The PDK used here is ASAP7 with modified .lib files: the timing, capacitance and power values were changed, while the .lef, .gds and wire RC files are unchanged. All results below are for the modified .lib, and differ from what the original PDK gives.

$ cat config.mk
export PLATFORM = asap7
export DESIGN_NAME = sc2bin_counter
export DESIGN_NICKNAME = d
export VERILOG_FILES = /design/src/rtl/sc_pkg.sv /design/src/rtl/sc_sample_counter.sv /design/src/rtl/sc2bin_counter.sv
export SDC_FILE = /design/constraint.sdc
export NUM_CORES = 1
export LEC_CHECK = 0
export BUFFER_PORTS_ARGS = -buffer_cell BUFx2_ASAP7_75t_R
export CORE_MARGIN = 1.5
export CORE_UTILIZATION = 40
export CORNER = TC
export DETAILED_ROUTE_END_ITERATION = 10
export PLACE_DENSITY_LB_ADDON = 0.3
export SKIP_CTS_REPAIR_TIMING = 1
export SYNTH_ARGS = -nofsm -noshare
export SYNTH_HDL_FRONTEND = slang
export SYNTH_HIERARCHICAL = 1
export SYNTH_MINIMUM_KEEP_SIZE = 0
export SYNTH_SLANG_ARGS = --single-unit
export TC_NLDM_LIB_FILES = /design/modified/asap7sc7p5t_AO_RVT_TT_nldm_211120.lib /design/modified/asap7sc7p5t_INVBUF_RVT_TT_nldm_220122.lib /design/modified/asap7sc7p5t_OA_RVT_TT_nldm_211120.lib /design/modified/asap7sc7p5t_SIMPLE_RVT_TT_nldm_211120.lib /design/modified/asap7sc7p5t_SEQ_RVT_TT_nldm_220123.lib
$ cat constraint.sdc
# times in ps, capacitances in fF
create_clock -name clk -period 290 [get_ports clk]
set_input_delay 43.5 -clock clk [delete_from_list [all_inputs] [get_ports clk]]
set_output_delay 43.5 -clock clk [all_outputs]
set_load 1 [all_outputs]
$ cat src/rtl/sc_pkg.sv
// Shared constants and state encoding for the stochastic-to-binary counter.
package sc_pkg;

    // Default output width and the matching window length (2^W - 1 samples).
    localparam int unsigned W_DEFAULT = 8;
    localparam int unsigned L_DEFAULT = (32'd1 << W_DEFAULT) - 32'd1;

    // Window length for an arbitrary output width.
    function automatic int unsigned window_len(input int unsigned w);
        return (32'd1 << w) - 32'd1;
    endfunction

    typedef enum logic [1:0] {
        ST_IDLE  = 2'd0,
        ST_ACCUM = 2'd1,
        ST_HOLD  = 2'd2
    } state_e;

endpackage

$ cat src/rtl/sc_sample_counter.sv
// W-bit up-counter with synchronous clear (priority over enable) and a
// terminal flag. The flag is high while the count sits one below TERMINAL,
// so "tc && en" marks the increment that reaches TERMINAL.
module sc_sample_counter
    import sc_pkg::*;
#(
    parameter int unsigned W        = W_DEFAULT,
    parameter int unsigned TERMINAL = L_DEFAULT
) (
    input  logic         clk,
    input  logic         rst_n,
    input  logic         clear,
    input  logic         en,
    output logic [W-1:0] count,
    output logic         tc
);

    localparam logic [W-1:0] TC_VAL = W'(TERMINAL - 1);

    logic [W-1:0] count_q;
    logic [W-1:0] count_d;

    // Next count: clear wins, otherwise increment when enabled.
    always_comb begin
        count_d = count_q;
        if (clear) begin
            count_d = '0;
        end else if (en) begin
            count_d = count_q + W'(1);
        end
    end

    // Count register.
    always_ff @(posedge clk or negedge rst_n) begin
        if (!rst_n) begin
            count_q <= '0;
        end else begin
            count_q <= count_d;
        end
    end

    assign count = count_q;
    assign tc    = (count_q == TC_VAL);

endmodule

$ cat src/rtl/sc2bin_counter.sv
// Converts a stochastic bitstream to binary by counting ones over a window
// of 2^W - 1 valid samples, then holds the result until accepted.
module sc2bin_counter
    import sc_pkg::*;
#(
    parameter int unsigned W = W_DEFAULT
) (
    input  logic         clk,
    input  logic         rst_n,
    input  logic         start,
    input  logic         abort,
    input  logic         bit_in,
    input  logic         bit_valid,
    output logic         busy,
    output logic [W-1:0] out_value,
    output logic         out_valid,
    input  logic         out_ready
);

    localparam int unsigned L = window_len(W);

    logic [1:0]   rst_sync_q;
    logic         rst_sync_n;
    state_e       state_q;
    state_e       state_d;
    logic         cnt_clear;
    logic         win_en;
    logic         ones_en;
    logic         out_load;
    logic         win_last;
    logic [W-1:0] ones_count;
    logic [W-1:0] win_count_unused;
    logic         ones_tc_unused;
    logic [W-1:0] out_value_q;
    logic [W-1:0] out_value_d;

    // Reset synchroniser: asserts immediately, releases two edges later.
    // NOTE: sequential state uses non-blocking (<=) so every flop samples
    // pre-edge values; blocking here would collapse the two stages into one.
    always_ff @(posedge clk or negedge rst_n) begin
        if (!rst_n) begin
            rst_sync_q <= 2'b00;
        end else begin
            rst_sync_q <= {rst_sync_q[0], 1'b1};
        end
    end

    assign rst_sync_n = rst_sync_q[1];

    // Counts every valid sample; its flag marks the L-th one.
    sc_sample_counter #(.W(W), .TERMINAL(L)) u_win_cnt (
        .clk   (clk),
        .rst_n (rst_sync_n),
        .clear (cnt_clear),
        .en    (win_en),
        .count (win_count_unused),
        .tc    (win_last)
    );

    // Counts the ones among the valid samples; cannot exceed L.
    sc_sample_counter #(.W(W), .TERMINAL(L)) u_ones_cnt (
        .clk   (clk),
        .rst_n (rst_sync_n),
        .clear (cnt_clear),
        .en    (ones_en),
        .count (ones_count),
        .tc    (ones_tc_unused)
    );

    assign ones_en = win_en & bit_in;

    // Next-state and counter control.
    // NOTE: every signal gets a default before the case so no path leaves it
    // unassigned, which would otherwise infer a latch.
    always_comb begin
        state_d   = state_q;
        cnt_clear = 1'b0;
        win_en    = 1'b0;
        out_load  = 1'b0;
        case (state_q)
            ST_IDLE: begin
                if (start) begin
                    cnt_clear = 1'b1;
                    state_d   = ST_ACCUM;
                end
            end
            ST_ACCUM: begin
                // Abort beats everything, including the final sample.
                if (abort) begin
                    state_d = ST_IDLE;
                end else if (bit_valid) begin
                    win_en = 1'b1;
                    if (win_last) begin
                        out_load = 1'b1;
                        state_d  = ST_HOLD;
                    end
                end
            end
            ST_HOLD: begin
                if (out_ready) begin
                    if (start) begin
                        cnt_clear = 1'b1;
                        state_d   = ST_ACCUM;
                    end else begin
                        state_d = ST_IDLE;
                    end
                end
            end
            default: state_d = ST_IDLE;
        endcase
    end

    // Final count includes the sample taken in the loading cycle; the sum
    // tops out at L, which fits in W bits.
    always_comb begin
        out_value_d = out_value_q;
        if (out_load) begin
            out_value_d = ones_count + W'(bit_in);
        end
    end

    // State and result registers.
    always_ff @(posedge clk or negedge rst_sync_n) begin
        if (!rst_sync_n) begin
            state_q     <= ST_IDLE;
            out_value_q <= '0;
        end else begin
            state_q     <= state_d;
            out_value_q <= out_value_d;
        end
    end

    assign busy      = (state_q == ST_ACCUM);
    assign out_valid = (state_q == ST_HOLD);
    assign out_value = out_value_q;

endmodule

$ cat asap7_excerpts/config.mk
# Excerpt of asap7/config.mk
# A value set with ?= is a default, which the design's own settings replace.
export DONT_USE_CELLS          = *x1p*_ASAP7* *xp*_ASAP7*
export DONT_USE_CELLS          += SDF* ICG*
export MIN_ROUTING_LAYER       ?= M2
export MIN_CLK_ROUTING_LAYER   ?= M4
export MAX_ROUTING_LAYER       ?= M7
$ cat asap7_excerpts/tech.lef
# Excerpt of asap7/lef/asap7_tech_1x_201209.lef
LAYER M1
  TYPE ROUTING ;
  DIRECTION VERTICAL ;
  PITCH 0.036 ;
  WIDTH 0.018 ;
END M1
LAYER M2
  TYPE ROUTING ;
  DIRECTION HORIZONTAL ;
  WIDTH 0.018 ;
  PITCH 0.045 0.036 ;
END M2
LAYER M3
  TYPE ROUTING ;
  DIRECTION VERTICAL ;
  PITCH 0.036 ;
  WIDTH 0.018 ;
END M3
LAYER M4
  TYPE ROUTING ;
  DIRECTION HORIZONTAL ;
  PITCH 0.048 ;
  WIDTH 0.024 ;
END M4
LAYER M5
  TYPE ROUTING ;
  DIRECTION VERTICAL ;
  PITCH 0.048 ;
  WIDTH 0.024 ;
END M5
LAYER M6
  TYPE ROUTING ;
  DIRECTION HORIZONTAL ;
  PITCH 0.064 ;
  WIDTH 0.032 ;
END M6
LAYER M7
  TYPE ROUTING ;
  DIRECTION VERTICAL ;
  PITCH 0.064 ;
  WIDTH 0.032 ;
  TYPE ROUTING ;
  DIRECTION VERTICAL ;
END M7
# Excerpt of asap7/lef/asap7sc7p5t_28_R_1x_220121a.lef
SITE asap7sc7p5t
  CLASS CORE ;
  SIZE 0.054 BY 0.270 ;
END asap7sc7p5t
$ cat asap7_excerpts/setRC.tcl
# Excerpt of asap7/setRC.tcl
# Resistance in kohm and capacitance in fF, per um of wire. Final timing uses extracted values instead.
set_layer_rc -layer M2 -resistance 4.62311E-02 -capacitance 1.84542E-01
set_layer_rc -layer M3 -resistance 3.63251E-02 -capacitance 1.53955E-01
set_layer_rc -layer M4 -resistance 2.03083E-02 -capacitance 1.89434E-01
set_layer_rc -layer M5 -resistance 1.93005E-02 -capacitance 1.71593E-01
set_layer_rc -layer M6 -resistance 1.18619E-02 -capacitance 1.76146E-01
set_layer_rc -layer M7 -resistance 1.25311E-02 -capacitance 1.47030E-01
set_wire_rc -signal -resistance 3.23151E-02 -capacitance 1.73323E-01
set_wire_rc -clock -resistance 5.13971E-02 -capacitance 1.44549E-01
$ cat asap7_excerpts/modified/cells.lib
/* Modified .lib (not the original ASAP7 values) */
/* An excerpt, not the whole library; the values are the modified ones that the flow read. It holds,
   for a selection of cell families, the type with the most instances after synthesis of run 1. It
   also covers part of the worst setup path after synthesis of run 1. Delay tables are given for
   some arcs of that path, cut to the rows and columns near its slews and loads. Where several
   tables fit an arc's edges, the slowest sets its delay; tables that set no delay on this path are
   left out. Further tables are examples, with their first few index points only. Units and nominal
   conditions, the same in each file, are given once. Other cells, attributes and tables are
   omitted. */
/* /design/modified/asap7sc7p5t_AO_RVT_TT_nldm_211120.lib (modified) */
library (asap7sc7p5t_AO_RVT_TT_nldm_211120) {
  delay_model : table_lookup;
  capacitive_load_unit (1,ff);
  leakage_power_unit : "1pW";
  time_unit : "1ps";
  voltage_unit : "1V";
  input_threshold_pct_fall : 50;
  input_threshold_pct_rise : 50;
  nom_voltage : 0.7;
  output_threshold_pct_fall : 50;
  output_threshold_pct_rise : 50;
  slew_lower_threshold_pct_fall : 10;
  slew_lower_threshold_pct_rise : 10;
  slew_upper_threshold_pct_fall : 90;
  slew_upper_threshold_pct_rise : 90;
  lu_table_template (delay_template_7x7_x1) {
    variable_1 : input_net_transition;
    variable_2 : total_output_net_capacitance;
  }
  cell (AOI21x1_ASAP7_75t_R) {
    area : 0.11664;
    leakage_power () {
      value : 77.445;
    }
    pin (Y) {
      direction : output;
      function : "(!A1 * !B) + (!A2 * !B)";
      timing () {
        related_pin : "A1";
        timing_sense : negative_unate;
        timing_type : combinational;
        cell_rise (delay_template_7x7_x1) {
          index_1 ("5, 10, 20");
          index_2 ("0.36, 0.72, 1.44");
          values ( \
            "5.26335, 6.24767, 8.13901", \
            "6.06675, 7.04173, 8.94438", \
            "7.26547, 8.43917, 10.5535" \
          );
        }
      }
    }
    pin (A1) {
      direction : input;
      capacitance : 1.1904;
    }
    pin (A2) {
      direction : input;
      capacitance : 1.03072;
    }
    pin (B) {
      direction : input;
      capacitance : 1.21378;
    }
  }
}
/* /design/modified/asap7sc7p5t_INVBUF_RVT_TT_nldm_220122.lib (modified) */
library (asap7sc7p5t_INVBUF_RVT_TT_nldm_211120) {
  lu_table_template (delay_template_7x7_x1) {
    variable_1 : input_net_transition;
    variable_2 : total_output_net_capacitance;
  }
  power_lut_template (power_template_7x7_x1) {
    variable_1 : input_transition_time;
    variable_2 : total_output_net_capacitance;
  }
  cell (BUFx2_ASAP7_75t_R) {
    area : 0.0729;
    leakage_power () {
      value : 125.512;
    }
    pin (Y) {
      direction : output;
      function : "A";
    }
    pin (A) {
      direction : input;
      capacitance : 0.432766;
    }
  }
  cell (BUFx3_ASAP7_75t_R) {
    area : 0.08748;
    pin (Y) {
      direction : output;
      function : "A";
      timing () {
        related_pin : "A";
        timing_sense : positive_unate;
        timing_type : combinational;
        cell_fall (delay_template_7x7_x1) {
          index_1 ("5, 10, 20");
          index_2 ("2.88, 5.76, 11.52, 23.04");
          values ( \
            "10.9427, 13.1227, 16.9797, 24.3396", \
            "11.9285, 14.1077, 17.9778, 25.3423", \
            "14.0571, 16.2242, 19.9961, 27.3538" \
          );
        }
      }
    }
    pin (A) {
      direction : input;
      capacitance : 0.509968;
    }
  }
  cell (INVx1_ASAP7_75t_R) {
    area : 0.04374;
    leakage_power () {
      value : 22.5099;
    }
    pin (Y) {
      direction : output;
      function : "!A";
      timing () {
        related_pin : "A";
        timing_sense : negative_unate;
        timing_type : combinational;
        cell_rise (delay_template_7x7_x1) {
          index_1 ("5, 10, 20, 40");
          index_2 ("1.44, 2.88");
          values ( \
            "7.873, 12.4604", \
            "9.29272, 13.8503", \
            "12.2149, 16.9317", \
            "16.5589, 22.5889" \
          );
        }
      }
      internal_power () {
        related_pin : "A";
        rise_power (power_template_7x7_x1) {
          index_1 ("5, 10");
          index_2 ("0.72, 1.44, 2.88");
          values ( \
            "0.148323, 0.152204, 0.154825", \
            "0.141809, 0.14547, 0.146592" \
          );
        }
      }
    }
    pin (A) {
      direction : input;
      capacitance : 0.533138;
    }
  }
}
/* /design/modified/asap7sc7p5t_OA_RVT_TT_nldm_211120.lib (modified) */
library (asap7sc7p5t_OA_RVT_TT_nldm_211120) {
  lu_table_template (delay_template_7x7_x1) {
    variable_1 : input_net_transition;
    variable_2 : total_output_net_capacitance;
  }
  cell (OA21x2_ASAP7_75t_R) {
    area : 0.10206;
    leakage_power () {
      value : 115.584;
    }
    pin (Y) {
      direction : output;
      function : "(A1 * B) + (A2 * B)";
      timing () {
        related_pin : "B";
        timing_sense : positive_unate;
        timing_type : combinational;
        when : "(A1 * !A2)";
        cell_rise (delay_template_7x7_x1) {
          index_1 ("10, 20");
          index_2 ("1.44, 2.88");
          values ( \
            "22.4847, 26.0872", \
            "24.7278, 28.3244" \
          );
        }
      }
    }
    pin (A1) {
      direction : input;
      capacitance : 0.488122;
    }
    pin (A2) {
      direction : input;
      capacitance : 0.514704;
    }
    pin (B) {
      direction : input;
      capacitance : 0.503936;
    }
  }
}
/* /design/modified/asap7sc7p5t_SIMPLE_RVT_TT_nldm_211120.lib (modified) */
library (asap7sc7p5t_SIMPLE_RVT_TT_nldm_211120) {
  lu_table_template (delay_template_7x7_x1) {
    variable_1 : input_net_transition;
    variable_2 : total_output_net_capacitance;
  }
  power_lut_template (power_template_7x7_x1) {
    variable_1 : input_transition_time;
    variable_2 : total_output_net_capacitance;
  }
  cell (AND3x1_ASAP7_75t_R) {
    area : 0.08748;
    leakage_power () {
      value : 47.3572;
    }
    pin (Y) {
      direction : output;
      function : "(A * B * C)";
      timing () {
        related_pin : "A";
        timing_sense : positive_unate;
        timing_type : combinational;
        cell_rise (delay_template_7x7_x1) {
          index_1 ("5, 10");
          index_2 ("0.72, 1.44, 2.88");
          values ( \
            "18.3987, 21.5759, 27.0095", \
            "19.4872, 22.7041, 28.0753" \
          );
        }
      }
    }
    pin (A) {
      direction : input;
      capacitance : 0.471804;
    }
    pin (B) {
      direction : input;
      capacitance : 0.442412;
    }
    pin (C) {
      direction : input;
      capacitance : 0.441832;
    }
  }
  cell (NAND2x1_ASAP7_75t_R) {
    area : 0.08748;
    leakage_power () {
      value : 49.2672;
    }
    pin (Y) {
      direction : output;
      function : "(!A) + (!B)";
      timing () {
        related_pin : "B";
        timing_sense : negative_unate;
        timing_type : combinational;
        cell_rise (delay_template_7x7_x1) {
          index_1 ("5, 10, 20");
          index_2 ("0.72, 1.44");
          values ( \
            "7.49291, 10.2195", \
            "9.04418, 11.7201", \
            "11.8445, 14.9341" \
          );
        }
      }
      internal_power () {
        related_pin : "B";
        rise_power (power_template_7x7_x1) {
          index_1 ("5, 10");
          index_2 ("0.72, 1.44");
          values ( \
            "0.151238, 0.157254", \
            "0.145288, 0.150002" \
          );
        }
      }
    }
    pin (A) {
      direction : input;
      capacitance : 1.0892;
    }
    pin (B) {
      direction : input;
      capacitance : 1.08936;
    }
  }
  cell (NOR2x1_ASAP7_75t_R) {
    area : 0.08748;
    leakage_power () {
      value : 37.7489;
    }
    pin (Y) {
      direction : output;
      function : "(!A * !B)";
      timing () {
        related_pin : "A";
        timing_sense : negative_unate;
        timing_type : combinational;
        cell_rise (delay_template_7x7_x1) {
          index_1 ("5, 10");
          index_2 ("0.72, 1.44, 2.88");
          values ( \
            "5.98252, 7.79102, 11.3538", \
            "6.95173, 8.77451, 12.3558" \
          );
        }
      }
    }
    pin (A) {
      direction : input;
      capacitance : 0.75102;
    }
    pin (B) {
      direction : input;
      capacitance : 0.762885;
    }
  }
  cell (OR4x1_ASAP7_75t_R) {
    area : 0.10206;
    leakage_power () {
      value : 64.8436;
    }
    pin (Y) {
      direction : output;
      function : "(A) + (B) + (C) + (D)";
      timing () {
        related_pin : "D";
        timing_sense : positive_unate;
        timing_type : combinational;
        cell_fall (delay_template_7x7_x1) {
          index_1 ("5, 10, 20, 40");
          index_2 ("0.72, 1.44, 2.88");
          values ( \
            "37.0407, 41.1522, 47.8171", \
            "38.0614, 42.1602, 48.8241", \
            "39.9445, 44.0644, 50.7276", \
            "43.3908, 47.4987, 54.1281" \
          );
        }
      }
    }
    pin (A) {
      direction : input;
      capacitance : 0.61406;
    }
    pin (B) {
      direction : input;
      capacitance : 0.568411;
    }
    pin (C) {
      direction : input;
      capacitance : 0.56421;
    }
    pin (D) {
      direction : input;
      capacitance : 0.584249;
    }
  }
  cell (TIEHIx1_ASAP7_75t_R) {
    area : 0.04374;
    leakage_power () {
      value : 0.482258;
    }
    pin (H) {
      direction : output;
      function : "1";
    }
  }
  cell (XNOR2x1_ASAP7_75t_R) {
    area : 0.17496;
    leakage_power () {
      value : 116.174;
    }
    pin (Y) {
      direction : output;
      function : "(A * B) + (!A * !B)";
      timing () {
        related_pin : "A";
        timing_sense : positive_unate;
        timing_type : combinational;
        when : "B";
        cell_rise (delay_template_7x7_x1) {
          index_1 ("5, 10");
          index_2 ("0.72, 1.44, 2.88");
          values ( \
            "13.1516, 14.6342, 16.9999", \
            "14.1311, 15.5485, 17.9686" \
          );
        }
      }
    }
    pin (A) {
      direction : input;
      capacitance : 1.42839;
    }
    pin (B) {
      direction : input;
      capacitance : 1.42537;
    }
  }
}
/* /design/modified/asap7sc7p5t_SEQ_RVT_TT_nldm_220123.lib (modified) */
library (asap7sc7p5t_SEQ_RVT_TT_nldm_220123) {
  lu_table_template (delay_template_7x7) {
    variable_1 : input_net_transition;
    variable_2 : total_output_net_capacitance;
  }
  power_lut_template (passive_power_template_7x1) {
    variable_1 : input_transition_time;
  }
  cell (DFFASRHQNx1_ASAP7_75t_R) {
    area : 0.37908;
    leakage_power () {
      value : 216.416;
    }
    pin (QN) {
      direction : output;
      function : "IQN";
      timing () {
        related_pin : "CLK";
        timing_sense : non_unate;
        timing_type : rising_edge;
        cell_fall (delay_template_7x7) {
          index_1 ("5, 10");
          index_2 ("2.88, 5.76");
          values ( \
            "43.6905, 52.4194", \
            "44.8145, 53.5434" \
          );
        }
      }
    }
    pin (CLK) {
      direction : input;
      capacitance : 0.476786;
      internal_power () {
        when : "(!D * !RESETN * !SETN * !QN)";
        rise_power (passive_power_template_7x1) {
          index_1 ("5, 10, 20");
          values ( \
            "0.328427, 0.324853, 0.31885" \
          );
        }
      }
    }
    pin (D) {
      direction : input;
      capacitance : 0.578529;
    }
    pin (RESETN) {
      direction : input;
      capacitance : 0.761984;
    }
    pin (SETN) {
      direction : input;
      capacitance : 1.11183;
    }
    ff (IQN,IQNN) {
      clear : "!SETN";
      clocked_on : "CLK";
      next_state : "!D";
      preset : "!RESETN";
    }
  }
}
The following results are with the modified .lib, not the original.
======== Word-level counts from Yosys, hierarchy flattened ========
Cells that the tools add are included.
word-level totals
  flip-flop bits (word level) ............. 28
  output and inout port bits .............. 10
  logic and storage cells ................. 41
operators by class
  add/sub/neg operators ................... 3
  eq/ne operators ......................... 7
  multiplexer cells ....................... 21
  bitwise logic cells ..................... 1
  reduce and logical (&&, ||, !) cells .... 4
operators by type and width
  operator                                                                  count
  8-bit two-way mux                                                         4
  8-bit by 1-bit adder with 8-bit output (second input constant)            2
  1-bit two-way mux                                                         10
  2-bit two-way mux                                                         5
  8-bit by 1-bit adder with 8-bit output                                    1
  8-bit equality test (second input constant)                               1
  2-bit case mux with 3 select lines                                        1
  4-bit AND reduction                                                       1
  2-bit nonzero test                                                        2
  3-bit by 2-bit inequality test with 1-bit output (second input constant)  1
  3-bit inequality test (second input constant)                             1
  2-bit by 1-bit equality test with 1-bit output (second input constant)    1
  2-bit equality test (second input constant)                               1
  2-bit zero test                                                           1
  2-bit by 1-bit inequality test with 1-bit output (second input constant)  1
  2-bit inequality test (second input constant)                             1
  1-bit case mux with 2 select lines                                        1
  1-bit AND                                                                 1

======== Logic depth before layout (Yosys ltp) ========
Gate-level depths: netlist of run 1.
  word-level depth ........................ 6
  depth in mapped cells ................... 9
  gate-level depth less buffers ........... 7

======== Cells and area by module ========
The synthesis of run 1 kept the hierarchy.
modules (own cells, without submodules)
  module             instances  cells each  area an instance (sq um)  sequential area each (sq um)
  sc_sample_counter  2          45          6.328                     3.033
  sc2bin_counter     1          71          10.016                    4.549

======== Worst setup path after synthesis of run 1 ========
No wires, ideal clock.
  path kind ............................... register -> register
  start ................................... register u_win_cnt.count_q[2] (netlist: u_win_cnt/count[2])
  end ..................................... register out_value_q[1] (netlist: out_value[1])
  setup time .............................. 12.2 ps
  arrival ................................. 254.2 ps
  required time ........................... 277.8 ps
  path slack .............................. 23.6 ps
  cell stages (with the launch flop) ...... 10
  path through ............................ DFFASRHQNx1 OR4x1 OR5x1 INVx1 NAND2x1 OR4x1 BUFx3 BUFx3 NAND2x1 OA21x2
between the ends
  longest elaborated chain between the ends .. 5
RTL lines
  element                 line                     RTL
  start, declared         sc_sample_counter.sv:20  logic [W-1:0] count_q;
  start signal, assigned  sc_sample_counter.sv:38  count_q <= count_d;
  8-bit equality test     sc_sample_counter.sv:43  assign tc = (count_q == TC_VAL);
  via win_last            sc2bin_counter.sv:30     logic win_last;
  1-bit two-way mux       sc2bin_counter.sv:93     if (win_last) begin
  1-bit two-way mux       sc2bin_counter.sv:91     end else if (bit_valid) begin
  1-bit two-way mux       sc2bin_counter.sv:89     if (abort) begin
  1-bit two-way mux       sc2bin_counter.sv:80     case (state_q)
  end signal, assigned    sc2bin_counter.sv:129    out_value_q <= out_value_d;
  end, declared           sc2bin_counter.sv:34     logic [W-1:0] out_value_q;
The timed path passes the listed nets, and every way through them passes these cells.
A chain may end at the register's enable or synchronous reset.

======== Worst setup path in the final report of run 1 ========
  start ................................... register u_win_cnt.count_q[2] (netlist: u_win_cnt/count[2])
  end ..................................... register out_value_q[7] (netlist: out_value[7])
The elaborated chain is that of the path after synthesis.

======== Use of the excerpt's cells after synthesis of run 1 ========
cells by type
  cell type                      count  area (sq um)
  INVx1                          32     1.400
  DFFASRHQNx1                    28     10.614
  NAND2x1                        15     1.312
  AND3x1                         12     1.050
  OA21x2                         8      0.816
  OR4x1                          7      0.714
  NOR2x1                         6      0.525
  XNOR2x1                        4      0.700
  BUFx2                          3      0.219
  TIEHIx1                        3      0.131
  AOI21x1                        2      0.233
  BUFx3                          2      0.175
  types not in the excerpt (15)  39     4.782
  total                          161    22.672

======== Worst setup path after synthesis of run 1, arc by arc ========
No wires, ideal clock.
start of the path
  path kind ............................... register -> register
  launch clock arrival .................... 0.0 ps
arc by arc
  cell type    timing arc  edges         slew at the input (ps)  load capacitance (fF)  cell delay (ps)
  DFFASRHQNx1  CLK to QN   rise to fall  0.0                     3.21                   43.6
  OR4x1        D to Y      fall to fall  26.2                    1.57                   45.7
  OR5x1        E to Y      fall to fall  20.3                    0.53                   47.8
  INVx1        A to Y      fall to rise  14.9                    1.52                   11.0
  NAND2x1      A to Y      rise to fall  13.8                    1.19                   9.8
  OR4x1        D to Y      fall to fall  10.2                    0.51                   36.9
  BUFx3        A to Y      fall to fall  12.7                    7.05                   15.5
  BUFx3        A to Y      fall to fall  11.8                    6.08                   14.7
  NAND2x1      B to Y      fall to rise  10.5                    0.50                   8.4
  OA21x2       B to Y      rise to rise  12.2                    0.58                   20.8
at the end point
  arrival ................................. 254.2 ps
  required time ........................... 277.8 ps
  path slack .............................. 23.6 ps

The following results are with the modified .lib, not the original.
==> impl_metrics.yaml, run 1 <==
timing:
  min_period_ps: 271
  setup_viol: 0
  tightest_slew_ps: 179
  slew_headroom: 0.440
  clock.fmax_mhz: 3700
  fin_tns_setup_ps: 0
  drv_slew: 0
  fin_skew_ps: 3.28
  grt_setup_unrepaired: "false"
  finalCritPeriodShare: 0.933
  hold_viol_final: 0
clocking:
  cts_tree: "built"
  clk_path_buf_depth: 2
  clock_latency_ps: 29
  ctsHtreeMaxLevel: 1
  clk_pin_slew_ps: 28
  cts-root-buf: "BUFx2"
  numCtsBuffers: 3
  cts.sinks: 28
routing:
  wl_m4_um: 13
  num_vias: 1301
  drt_wl_total_um: 315
  routedWlPerCell_um: 1.25
  drt_iter0_markers: 18
  drc_errors: 0
  highest_layer: "M5"
  final_antenna_net_count: 0
  via_per_inst: 5.18
  m3_length_um: 143
  dr.pass1.iters: 3
  drt-m2-wl_um: 151
critical_path:
  path_buf_inv: 2
  worstSetupPathType: "reg2reg"
  worstPathMaxFanout: 16
  cp-end-kind: "flip-flop"
  critPathSlowestCell: "DFFASRHQNx1"
  cpPeakStageDelay_ps: 49
  r2r_setup_slack_ps: 19
  r2r_cells: 8
  cp-start-kind: "flip-flop"
  cp.arrival_ps: 288
  path_cells: "OR4x1 > OR5x1 > INVx1 > NAND2x1 > OR4x1 > BUFx3 > NAND2x1 > OA21x2"
  worstReg2RegStart: "u_win_cnt/count[2]"
  cpLargestDelayFamily: "simple AND/OR/NAND/NOR gates"
  worst-endpoint-required_ps: 308
  reg2reg_to: "out_value[7]"
run_status:
  status: "finished, final reports clean"
pwr:
  cellPowerDensity_nw_per_um2: 6970
  ir_drop_mv: 2.14
  leakage_nw: 12.5
  total_power_mw: 0.183
grt:
  grt_overflow_total: 0
  grt_pass1_wl_um: 548
  grt_max_degree: 27
  grt_pass1_vias: 1305
  track_usage: 0.0373
job:
  drv_cap: 0
final_layout:
  post-route-util: 0.484
  diodes: 0
  multi_input_area_um2: 9.90
  synthToLayoutAreaGrowth_pct: 17.6
  layout.nets: 205
  drive_gt1_frac: 0.274
  seqCellArea_um2: 10.6
  fillers: 298
synth:
  syn_inst: 155
  postSynthAreaPerCell_um2: 0.144
  syn-cell-area_um2: 22.3
  synth_warnings: 34
die:
  dieArea_um2: 110
  start_util: 0.411
  rows: 27
  io_pins: 17
  die_width_um: 10.5
  die_h_um: 10.5
  core_um2: 54.3
placement:
  gp_congestion: 0.524
  io_buffers: 16
  hpwl_um: 244
worst_hold_path:
  hold_class: "in2async"
[power by group]
group | switching [mW] | internal, mW
Combinational | 0.0150 | 0.00899
Clock | 0.0334 | 0.0226
Sequential | 0.00413 | 0.0989
[placed cells by master, fill, tap and decap left out]
master and n:
AND2x2 7, AND2x4 2, AND3x1 12, AND4x2 2, AND5x2 1, AO21x1 1, AO32x1 1, AOI21x1 2
BUFx2 19, BUFx3 1, BUFx6f 1, DFFASRHQNx1 28, INVx1 27, INVx2 2, NAND2x1 15, NOR2x1 6
OA211x2 1, OA21x2 8, OAI21x1 2, OR2x2 2, OR3x1 2, OR4x1 7, OR5x1 5, TIEHIx1 29
XNOR2x1 4, XNOR2x2 4, XOR2x1 2, XOR2x2 4
[worst register-to-register path: stages (launching register included)]
cell         delay [ps]
DFFASRHQNx1          49
OR4x1                46
OR5x1                48
INVx1                12
NAND2x1              11
OR4x1                38
BUFx3                19
NAND2x1              15
OA21x2               21
[registers in the layout, summed over array words and instances, names as in the netlist]
| signal | cells |
|---|---|
| u_ones_cnt/count | 8 |
| out_value | 8 |
| u_win_cnt/count | 8 |
| state_q | 2 |
| rst_sync_q | 2 |
[per-layer routing]
layer  GRT usage  vias up
M6             0        0
M3        0.0707       37
M4        0.0106        9
M7             0        -
M1             -      541
M5        0.0117        0
M2        0.0891      714
[worst max-delay path by stage]
stage                       start      endpoint  slack [ps]  cells after the start
5_1_grt        u_win_cnt/count[2]  out_value[4]          12                      8
3_5_place_dp   u_win_cnt/count[2]  out_value[7]          27                      8
3_3_place_gp   u_win_cnt/count[2]  out_value[6]          28                      8
2_1_floorplan  u_win_cnt/count[2]  out_value[1]          26                      9
4_1_cts        u_win_cnt/count[2]  out_value[5]          21                      8
6_report       u_win_cnt/count[2]  out_value[7]          19                      8
[final cells by class]
type / instances / share of cell area
clock buffer: 4 / 0.0139
inverter: 29 / 0.0494
multi-input combinational: 90 / 0.377
sequential: 28 / 0.404
tap: 54 / 0.0599
tie: 29 / 0.0483
timing repair buffer: 17 / 0.0477
[metrics by stage]
step                hold slack [ps]  cell area [um2]  cells  setup slack [ps]
global placement               30.4             25.9    247              28.4
finish                         3.87             26.3    251              19.4
CTS                            3.19             26.3    251              21.3
floorplan                      29.7             23.5    181              25.9
detailed placement             30.9             25.9    247              26.9
global route                   1.86             26.3    251              12.1
Power figures use the tool's default switching activity.
==> run 2, diff against run 1 <==
- REMOVE_ABC_BUFFERS: unset -> 1
The following results are with the modified .lib, not the original.
==> impl_metrics.yaml, run 2 (synthesis gave the netlist of run 1 again) <==
clocking:
  cts_tree: "built"
  ctsHtreeMaxLevel: 1
  clock_latency_ps: 29
  clk_pin_slew_ps: 27
  clk_path_buf_depth: 2
  cts.sinks: 28
  numCtsBuffers: 3
  cts-root-buf: "BUFx2"
pwr:
  ir_drop_mv: 2.21
  leakage_nw: 12.3
  switching_share: 0.304
  switchingPower_mw: 0.0525
  internal_power_mw: 0.120
  power_frac_comb: 0.139
  cellPowerDensity_nw_per_um2: 6620
  seq_power_share: 0.597
  total_power_mw: 0.173
  clock_power_share: 0.264
routing:
  via_per_inst: 5.62
  dr.pass1.iters: 2
  drc_errors: 0
  routedWlPerCell_um: 1.33
  num_vias: 1406
  final_antenna_net_count: 0
  drt_wl_total_um: 332
  drt_iter0_markers: 29
critical_path:
  path_cells: "OR4x1 > OR5x1 > INVx1 > NAND2x1 > OR4x1 > BUFx3 > NAND2x1 > OA21x2"
  critPathSlowestCell: "DFFASRHQNx1"
  worstPathMaxFanout: 16
  cp-end-kind: "flip-flop"
  worstSetupPathType: "reg2reg"
  cp.arrival_ps: 290
  cp-start-kind: "flip-flop"
  worst-endpoint-required_ps: 308
  cpPeakStageDelay_ps: 49
die:
  die_width_um: 10.5
  dieArea_um2: 110
  io_pins: 17
  core_um2: 54.3
  start_util: 0.411
  rows: 27
  die_h_um: 10.5
final_layout:
  instances_no_fill: 250
  drive_gt1_frac: 0.270
  fillers: 308
  layout_commonest_cell: "TIEHIx1"
  diodes: 0
  synthToLayoutAreaGrowth_pct: 17.0
  layout.nets: 205
  final_cell_mix: "TIEHIx1 (29), DFFASRHQNx1 (28), INVx1 (27), BUFx2 (19), NAND2x1 (15)"
timing:
  fin_tns_setup_ps: 0
  setup_viol: 0
  drv_slew: 0
  min_period_ps: 271
  grt_setup_unrepaired: "false"
  hold_slack_ps: 4.02
  slew_headroom: 0.426
  clock.fmax_mhz: 3690
  finalCritPeriodShare: 0.936
  hold_viol_final: 0
  tightest_slew_ps: 184
  fin_skew_ps: 3.03
grt:
  track_usage: 0.0376
  grt_max_degree: 27
  grt_pass1_vias: 1281
  grt_overflow_total: 0
  grt_pass1_wl_um: 558
placement:
  hpwl_um: 247
  io_buffers: 16
  place_inst: 247
  gp_congestion: 0.499
worst_hold_path:
  hold_class: "in2async"
job:
  drv_cap: 0
run_status:
  status: "finished, final reports clean"
[run 2: cell count changes in the layout (fill, tap and decap cells not counted), sizes merged]
cell,previous run,this run
BUF,21,20
[run 2: critical path: cells and delay by family, from the launching register on]
family                 cells  cell delay, ps
AOI/OAI and AO/OA          1              21
buffers and inverters      2              31
and+or+nand+nor            5             157
DFF                        1              49
[run 2: final timing paths]
path | from | to | slack, ps | cells after the start
max | u_win_cnt/count[2] | out_value[3] | 19 | 8
min | rst_n | rst_sync_q[0] | 4 | 1
max reg2reg | u_win_cnt/count[2] | out_value[3] | 19 | 8
min reg2reg | rst_sync_q[0] | rst_sync_q[1] | 29 | 1
max in group asynchronous | rst_sync_q[1] | u_win_cnt/count[0] | 184 | 1
min in group clk | rst_sync_q[0] | rst_sync_q[1] | 29 | 1
[run 2: through the flow]
stage	area, um2	setup slack [ps]	utilization
finish	26.1	18.6	0.481
global route	26.1	12.4	0.481
CTS	26.1	20.4	0.481
detailed placement	25.9	25.1	0.477
global placement	25.9	28.6	0.477
floorplan	23.1	-6.45	-
[run 2: layout make-up]
class	count	area [um2]	share of cell area
sequential	28	10.6	0.406
multi-input combinational	90	9.90	0.379
tap	54	1.57	0.0603
inverter	29	1.30	0.0497
tie	29	1.27	0.0485
timing repair buffer	17	1.25	0.0480
clock buffer	3	0.219	0.00837
[run 2: layer usage]
| metal | share of wire | vias to the layer above | wire length, um | track usage |
|---|---|---|---|---|
| M5 | 0.036 | 0 | 12 | 0.0155 |
| M2 | 0.43 | 788 | 142 | 0.0879 |
| M7 | 0 | - | 0 | 0 |
| M1 | - | 538 | - | - |
| M3 | 0.47 | 68 | 157 | 0.0709 |
| M4 | 0.057 | 12 | 19 | 0.00986 |
| M6 | 0 | 0 | 0 | 0 |
[run 2: power by group through the flow]
stage	Clock, mW	Combinational [mW]	Sequential [mW]
finish	0.0456	0.0241	0.103
global placement	0	0.0241	0.106
global route	0.0490	0.0257	0.104
CTS	0.0469	0.0242	0.103
floorplan	0	0.0192	0.106
detailed placement	0	0.0240	0.106
